### config.mk
export PLATFORM = ihp-sg13g2
export DESIGN_NAME = icache_flat
export DESIGN_NICKNAME = d
export VERILOG_FILES = /design/src/rtl/icache_if.sv /design/src/rtl/icache.sv /design/src/flat_wrapper.sv
export SDC_FILE = /design/constraint.sdc
export NUM_CORES = 2
export LEC_CHECK = 0
export BUFFER_PORTS_ARGS = -buffer_cell sg13g2_buf_1
export CORE_MARGIN = 20
export CORE_UTILIZATION = 65
export CTS_CLUSTER_DIAMETER = 200
export DETAILED_ROUTE_END_ITERATION = 6
export PLACE_DENSITY = 0.95
export SETUP_SLACK_MARGIN = 0.15
export SLEW_MARGIN = 20
export SYNTH_ARGS = -nofsm -noshare
export SYNTH_HDL_FRONTEND = slang
export SYNTH_SLANG_ARGS = --single-unit
### constraint.sdc
create_clock -name CLK -period 50.9 [get_ports CLK]
set_input_delay 2.545 -clock CLK [delete_from_list [all_inputs] [get_ports CLK]]
set_output_delay 2.545 -clock CLK [all_outputs]
set_load 0.01 [all_outputs]
### src/rtl/icache_if.sv
// Fetch-side and memory-side signal bundle for the instruction cache.
// Ports: imemREN/imemaddr/iflush in, ihit/imemload out (datapath side);
//        iREN/iaddr out, iwait/iload in (memory side); hit/miss counters out.
interface icache_if;
  logic        imemREN;
  logic [31:0] imemaddr;
  logic        ihit;
  logic [31:0] imemload;
  logic        iflush;
  logic        iREN;
  logic [31:0] iaddr;
  logic        iwait;
  logic [31:0] iload;
  logic [31:0] hit_count;
  logic [31:0] miss_count;

  // The cache itself.
  modport slave (
    input  imemREN, imemaddr, iflush, iwait, iload,
    output ihit, imemload, iREN, iaddr, hit_count, miss_count
  );

  // Datapath plus memory controller, seen as one environment.
  modport master (
    output imemREN, imemaddr, iflush, iwait, iload,
    input  ihit, imemload, iREN, iaddr, hit_count, miss_count
  );
endinterface

### src/rtl/icache.sv
// Direct-mapped, one-word-per-block instruction cache with a two-state fill FSM.
// Ports: CLK, RST (async active-high), bus (icache_if.slave): fetch request/response,
//        memory read port, whole-cache flush, saturating hit/miss counters.
module icache #(
  parameter int NSETS = 16
) (
  input  logic      CLK,
  input  logic      RST,
  icache_if.slave   bus
);
  localparam int IW = $clog2(NSETS);
  localparam int TW = 30 - IW;

  typedef enum logic {IDLE = 1'b0, FILL = 1'b1} state_t;

  state_t            state, next_state;
  logic [NSETS-1:0]  valid;
  logic [TW-1:0]     tag_mem  [NSETS];
  logic [31:0]       data_mem [NSETS];
  logic [31:0]       fill_addr;
  logic [31:0]       hit_count, miss_count;

  logic [IW-1:0]     req_idx, fill_idx;
  logic [TW-1:0]     req_tag, fill_tag;
  logic              hit, miss;
  logic              ihit, iren, fill_done;
  logic [31:0]       imemload;
  logic [1:0]        unused_offset;

  assign req_idx       = bus.imemaddr[IW+1:2];
  assign req_tag       = bus.imemaddr[31:IW+2];
  assign fill_idx      = fill_addr[IW+1:2];
  assign fill_tag      = fill_addr[31:IW+2];
  assign unused_offset = bus.imemaddr[1:0];

  // A flush cycle is neither a hit nor a miss: the lookup it would see is about to vanish.
  assign hit  = bus.imemREN && valid[req_idx] && (tag_mem[req_idx] == req_tag)
                && (state == IDLE) && !bus.iflush;
  assign miss = bus.imemREN && !hit && !bus.iflush && (state == IDLE);

  // State register
  always_ff @(posedge CLK or posedge RST) begin
    if (RST) state <= IDLE;
    else     state <= next_state;
  end

  // Next-state logic
  always_comb begin
    next_state = state;
    case (state)
      IDLE:    if (miss) next_state = FILL;
      FILL:    if (!bus.iwait) next_state = IDLE;
      default: next_state = IDLE;
    endcase
  end

  // Output logic
  always_comb begin
    ihit      = 1'b0;
    imemload  = '0;
    iren      = 1'b0;
    fill_done = 1'b0;
    case (state)
      IDLE: begin
        ihit = hit;
        if (hit) imemload = data_mem[req_idx];
      end
      FILL: begin
        iren      = 1'b1;
        fill_done = !bus.iwait;
      end
      default: ;
    endcase
  end

  // Frame array; a flush on the fill-completion edge overrides the new valid bit.
  always_ff @(posedge CLK or posedge RST) begin
    if (RST) begin
      valid <= '0;
      for (int i = 0; i < NSETS; i++) begin
        tag_mem[i]  <= '0;
        data_mem[i] <= '0;
      end
    end else begin
      if (fill_done) begin
        tag_mem[fill_idx]  <= fill_tag;
        data_mem[fill_idx] <= bus.iload;
        valid[fill_idx]    <= 1'b1;
      end
      if (bus.iflush) valid <= '0;
    end
  end

  // Fill address is captured once at miss time so fetch-address churn cannot disturb the fill.
  always_ff @(posedge CLK or posedge RST) begin
    if (RST)       fill_addr <= '0;
    else if (miss) fill_addr <= {bus.imemaddr[31:2], 2'b00};
  end

  always_ff @(posedge CLK or posedge RST) begin
    if (RST) begin
      hit_count  <= '0;
      miss_count <= '0;
    end else begin
      if (ihit && (hit_count != 32'hFFFF_FFFF))  hit_count  <= hit_count + 32'd1;
      if (miss && (miss_count != 32'hFFFF_FFFF)) miss_count <= miss_count + 32'd1;
    end
  end

  assign bus.ihit       = ihit;
  assign bus.imemload   = imemload;
  assign bus.iREN       = iren;
  assign bus.iaddr      = fill_addr;
  assign bus.hit_count  = hit_count;
  assign bus.miss_count = miss_count;
endmodule

### src/flat_wrapper.sv
// flat-port wrapper written by rule: the top's interface ports become plain ports
module icache_flat 
#(
  parameter int NSETS = 16
)
  (CLK, RST, bus_imemREN, bus_imemaddr, bus_iflush, bus_iwait, bus_iload, bus_ihit, bus_imemload, bus_iREN, bus_iaddr, bus_hit_count, bus_miss_count);
  icache_if bus_i ();
  input  logic CLK;
  input  logic RST;
  input wire logic [$bits(bus_i.imemREN)-1:0] bus_imemREN;
  input wire logic [$bits(bus_i.imemaddr)-1:0] bus_imemaddr;
  input wire logic [$bits(bus_i.iflush)-1:0] bus_iflush;
  input wire logic [$bits(bus_i.iwait)-1:0] bus_iwait;
  input wire logic [$bits(bus_i.iload)-1:0] bus_iload;
  output wire logic [$bits(bus_i.ihit)-1:0] bus_ihit;
  output wire logic [$bits(bus_i.imemload)-1:0] bus_imemload;
  output wire logic [$bits(bus_i.iREN)-1:0] bus_iREN;
  output wire logic [$bits(bus_i.iaddr)-1:0] bus_iaddr;
  output wire logic [$bits(bus_i.hit_count)-1:0] bus_hit_count;
  output wire logic [$bits(bus_i.miss_count)-1:0] bus_miss_count;
  assign bus_i.imemREN = bus_imemREN;
  assign bus_i.imemaddr = bus_imemaddr;
  assign bus_i.iflush = bus_iflush;
  assign bus_i.iwait = bus_iwait;
  assign bus_i.iload = bus_iload;
  assign bus_ihit = bus_i.ihit;
  assign bus_imemload = bus_i.imemload;
  assign bus_iREN = bus_i.iREN;
  assign bus_iaddr = bus_i.iaddr;
  assign bus_hit_count = bus_i.hit_count;
  assign bus_miss_count = bus_i.miss_count;
  icache #(.NSETS(NSETS)) u_core (.CLK(CLK), .RST(RST), .bus(bus_i));
endmodule
After elaboration in Yosys (flattened, before gate mapping). Cells that the tools add are included.

Logic and storage cells: 93. Output and inout port bits: 130. Register bits after elaboration: 1039.

Reduce and logical (&&, ||, !) cells: 15. Eq/ne operators: 3. Add/sub/neg operators: 2. $lt $le $gt $ge: 6. Mux-type cells: 26. Bitwise operators: 4.

Operators by type and width (number): bitwise mux 512 bit (1); bitwise mux 416 bit (1); two-way mux 32 bit (5); binary-select mux 32 bit (select 4 bit) (1); demux 32 bit (select 4 bit) (1); binary-select mux 26 bit (select 4 bit) (1); demux 26 bit (select 4 bit) (1); two-way mux 26 bit (3); adder 32 x 1 -> 32 bit (second input constant) (2); != test 32 bit (second input constant) (2); two-way mux 16 bit (2); == test 26 bit (1); bitwise OR 16 bit (1); logical AND 1 bit (11); >= comparator 5 bit (second input constant) (2); less-than comparator 4 x 5 -> 1 bit (second input constant) (2); inverter 4 -> 5 bit (2); two-way mux 1 bit (7); less-than comparator 5 x 1 -> 1 bit (second input constant) (1); binary-select mux 1 bit (select 4 bit) (1); demux 1 bit (select 4 bit) (1); >= comparator 4 x 1 -> 1 bit (second input constant) (1); logical NOT 1 bit (3); one-hot mux 1 bit (2 select lines) (1); 2 further kinds (2).

Longest topological paths before layout.
Depth in word-level cells: 14. Depth in mapped cells: 16. Mapped depth without buffers: 9.

Worst setup path before layout. Ideal clock, no wire load.

Kind: input to output. Start point: input port bus_imemaddr[3]. End point: output port bus_imemload[10]. Arrival time: 4.049 ns. Cell stages on the path: 11. Setup slack: 44.306 ns. Data required time: 48.355 ns. Cell sequence: buf_8 > buf_8 > buf_4 > buf_8 > buf_4 > buf_2 > buf_2 > buf_2 > mux4_1 > mux4_1 > nor2b_1.

Cells in the longest elaborated chain, start to end: 10. Elaborated cells between the ends (all ways): 16.

RTL lines: start, declared (line flat_wrapper.sv:11) `input wire logic [$bits(bus_i.imemaddr)-1:0] bus_imemaddr;`; inverter 4 -> 5 bit (implied by the code) (line icache.sv:37, icache.sv:66); binary-select mux 26 bit (select 4 bit) (line icache.sv:37) `assign hit = bus.imemREN && valid[req_idx] && (tag_mem[req_idx] == req_tag)`; two-way mux 26 bit (implied by the code) (2 in a row) (line icache.sv:37); == test 26 bit (line icache.sv:37); logical AND 1 bit (line icache.sv:37); logical AND 1 bit (2 in a row) (line icache.sv:38) `&& (state == IDLE) && !bus.iflush;`; two-way mux 32 bit (*) (line icache.sv:66) `if (hit) imemload = data_mem[req_idx];`; two-way mux 32 bit (*) (line icache.sv:63) `case (state)`; end, declared (line flat_wrapper.sv:16) `output wire logic [$bits(bus_i.imemload)-1:0] bus_imemload;`.

Mark *: on every way between the ends. The rest lies on a longest branch, timed or not. The select of a mux whose other input is x is not followed.

Worst setup path after layout.
Start point: input port bus_imemaddr[4]. End point: output port bus_imemload[20].

Same word-level chain as after synthesis.

==> flow_results.org <==
** Yosys
- Yosys attributes the largest share of cell area to sg13g2_dfrbpq_1 58%, sg13g2_mux2_1 21%, sg13g2_mux4_1 12%, sg13g2_buf_1 2.4%, sg13g2_buf_8 0.97%.
- Register bit count reported by yosys :: 1039
- Share of the yosys chip area belonging to registers :: 58.3%
- Averaged over all synthesized cells, the footprint is 28.4 um2.
- Top cell type's share of synthesized area :: 58.3%
- The mapped netlist covers 87300 um2.
- Synthesis produced a netlist whose cell count is 3077.
- The netlist uses 34 different library cells.
- Cell taking the most area after synthesis :: sg13g2_dfrbpq_1
- Yosys warnings :: 1

** Global routing
- For this run, the total global-route usage over all layers was measured as 15.1%.
- Summed over all layers, the global routing overflow is 0.
- Entering global routing, the biggest net connects 17 pins.
- The number of antenna violations at the first check in global routing came to 1.
- First-pass GRT wire length :: 286 mm
- The via count of the first global-routing pass is 32000.

** Min path
- In this run the worst hold path is classified as reg -> reg.

** STA
- The total count of max-transition violations in the final report was 0.
- RSZ-0062 raised after global routing :: no
- Worst-margin pin slew :: 1.21 ns
- Slew Limit Headroom :: 51.6%
- Setup violations remaining at the end of the flow were counted as 0.
- Final worst path period need :: 9.21 ns
- Accumulated negative setup slack :: 0 ns
- Timing-limited maximum frequency :: 0.109 GHz
- Max-fanout violation count :: 1
- The number of hold violations in the final report came to 0.
- Period utilization :: 18.1%
- Final setup skew :: 0.0103 ns

** Floorplanning
- Tapcells inserted :: 0
- Chip width :: 406 um
- The initialized floorplan defines 96 standard-cell rows.
- The die covers 165000 um2.
- In this run the vertical extent of the chip is 406 um.
- For this design the top-level I/O count stands at 199.
- Initial Util :: 65.7%
- The total area inside the core boundary comes to 133000 um2.

** Worst setup path
- The critical path in this run is classified as in -> out.
- At the worst endpoint, the required time is 48.35 ns.
- Worst path buffer plus inverter count :: 10
- On the worst path, the slowest cell contributes a delay of 0.36 ns.
- Of all nets on the critical path, the largest fanout is 8.
- Master of the slowest instance on the critical path :: sg13g2_buf_1
- The cell that appears most often on the critical path is sg13g2_buf_1.
- Gate family responsible for the most delay along the worst path :: buffers and inverters
- STA classifies the critical path endpoint as a primary output.
- STA classifies the critical path startpoint as an input port.
- Crit path DAT :: 6.67 ns
- The critical path goes through buf_1 > buf_1 > buf_1 > buf_1 > buf_1 > buf_1 > mux4_1 > mux4_1 > xnor2_1 > and4_1 > and4_1 > nand2_1 > buf_1 > buf_1 > buf_1 > nor2b_1 > buf_1.

** Drt
- The detail route stage leaves a number of antenna-violating nets equal to 0.
- The final route contains 31600 vias.
- Detailed Route WL :: 196 mm
- Iter 0 DRT Violations :: 2780
- After detailed routing, the average wire length per cell comes to 53.8 um.
- Drt pass-1 iters :: 5
- For this block, wires on Metal2 add up to 102 mm.
- Wire segments on Metal3 add up to 78.6 mm in the final route.
- After detailed routing, the Metal4 layer carries 15.8 mm of wire.
- Post-route DRC :: 0
- In the routed layout, each cell is associated on average with a via count of 8.66.

** Clock tree
- TritonCTS built the clock tree.
- PostCTS Resize Cnt :: 0
- Clk Tree Root Cell :: sg13g2_buf_16
- The number of hold buffers added after CTS was 0.
- Clk pin slew, worst setup/hold paths :: 0.02 ns
- Source-to-sink clock delay at the later pin of the worst-skew pair :: 0.41 ns
- CTS saw 1039 sinks.
- CTS H-Tree Depth :: 5
- The clock passes through at most 4 buffers.
- Number of setup buffers added after CTS :: 0
- Num CTS Buffers :: 179

** Power and ir drop
- Sequential cell fraction of total power :: 58.6%
- Comb pwr share :: 14.1%
- Sw power :: 0.554 mW
- Switching Share :: 19.3%
- The internal power of the cells totals 2.31 mW.
- Power spread over the standard cell area amounts to 29.4 nW/um2.
- Peak supply drop :: 0.385 mV
- Clock share of power :: 27.3%
- Pleak :: 3170 nW
- Post-layout power :: 2.86 mW

** Placed design
- RePlAce Congestion :: 0.508
- After legalization and detailed placement, the total HPWL measured 125 mm.
- During placement, the flow inserted port buffers numbering 194.

** Final layout
- The final layout contains 3714 nets.
- Inserted Diodes :: 0
- The post-route netlist has 5.10% of its cells at a drive strength greater than 1.
- Area delta synth->final :: 11.5%
- Count of filler cells inserted in the layout :: 4148

** Job
- Maximum Capacitance Violations :: 0

** Run status
- The run finished, with violations left.
- The checks that failed: fanout limit.
-- power groups by stage --
stage          clock, mW  combinational (mW)  sequential [mW]
2_1_floorplan          0               0.311             1.69
3_3_place_gp           0               0.357             1.64
3_5_place_dp           0               0.377             1.66
4_1_cts            0.772               0.399             1.67
5_1_grt            0.801               0.426             1.69
6_report           0.781               0.404             1.68
-- Yosys cell counts (all sizes together) --
master	instances
nor3	21
xnor2	51
nand4	15
nand2	26
mux4	269
and2	10
nand2b	7
nand3b	9
and4	10
o21ai	10
a221oi	3
and3	10
a21o	4
nand3	30
buf	361
nor2b	43
or3	1
dfrbpq	1039
xor2	38
nor4	8
nor2	61
or2	4
mux2	1024
a21oi	1
inv	21
tielo	1
-- stage by stage --
stage	setup WS, ns	std cells	utilization [%]	area (um2)	hold slack, ns
final	41.69	3646	73.2	97300	0.290
after global routing	41.37	3646	73.2	97300	0.296
after CTS	41.61	3646	73.2	97300	0.288
after detailed placement	41.73	3464	67.1	89100	0.280
after global placement	41.82	3464	67.1	89100	0.277
after floorplan	30.75	3078	-	87300	0.282
-- logic make-up (layout without fill, tap and decap cells) --
kind of cell    count (synthesis)  after routing  share of synthesized area, %
mux                          1293           1293                          33.0
flops                        1039           1039                          58.3
buf+inv                       382            950                          4.22
simple gates                  255            255                          2.70
xor+xnor                       89             89                          1.48
compound gates                 18             18                         0.222
other cells                     1              2                       0.00832
-- layer usage --
metal	GRT usage (%)	part of all wire, %
Metal5	0.00615	0.0076
Metal4	1.97	8.0
Metal3	21.3	40
Metal2	38.9	52
-- layout by cell type (no fill, tap or decap) --
cell type / n
sg13g2_a21o_1: 4
sg13g2_nand4_1: 15
sg13g2_a221oi_1: 3
sg13g2_mux4_1: 269
sg13g2_nor2_1: 60
sg13g2_xor2_1: 38
sg13g2_a21oi_1: 1
sg13g2_and3_1: 10
sg13g2_nand2_2: 1
sg13g2_mux2_1: 1024
sg13g2_xnor2_1: 51
sg13g2_dfrbpq_1: 1039
sg13g2_o21ai_1: 10
sg13g2_nor4_2: 2
sg13g2_buf_1: 747
sg13g2_nand3b_1: 9
sg13g2_nor4_1: 6
sg13g2_inv_1: 22
sg13g2_or2_1: 4
sg13g2_or3_1: 1
sg13g2_and2_1: 10
sg13g2_nor2_2: 1
sg13g2_and4_1: 10
sg13g2_nand2b_1: 7
sg13g2_buf_16: 181
sg13g2_nand2_1: 25
sg13g2_nand3_1: 30
sg13g2_tielo: 2
sg13g2_nor2b_1: 43
sg13g2_nor3_1: 20
sg13g2_nor3_2: 1
-- registers in the layout, summed over array words and instances (netlist names) --
signal	flops
u_core.data_mem	512
u_core.tag_mem	416
u_core.bus.hit_count	32
u_core.bus.miss_count	32
u_core.bus.iaddr	30
u_core.valid	16
u_core.state	1
-- area by class of cell --
| cell class | instances | area, um2 | share of cell area [%] |
|---|---|---|---|
| Clock buffer | 181 | 8210 | 8.43 |
| Clock inverter | 1 | 5.44 | 0.00559 |
| Inverter | 21 | 114 | 0.117 |
| Multi-Input combinational cell | 1655 | 32700 | 33.6 |
| Sequential cell | 1039 | 50900 | 52.3 |
| Tie cell | 2 | 14.5 | 0.0149 |
| Timing Repair Buffer | 747 | 5420 | 5.57 |
-- path summary, 6_finish.rpt --
kind | startpoint | to | slack [ns] | cells after the start
max in group asynchronous | RST | u_core.data_mem[454] | 46.22 | 11
worst min register to register | u_core.bus.hit_count[3] | u_core.bus.hit_count[3] | 0.29 | 1
worst min-delay path | u_core.bus.hit_count[3] | u_core.bus.hit_count[3] | 0.29 | 1
min in group asynchronous | RST | u_core.data_mem[156] | 2.48 | 2
worst max register to register | u_core.state | u_core.data_mem[419] | 47.52 | 9
worst max-delay path | bus_imemaddr[4] | bus_imemload[20] | 41.69 | 17
Power figures use the tool's default switching activity.
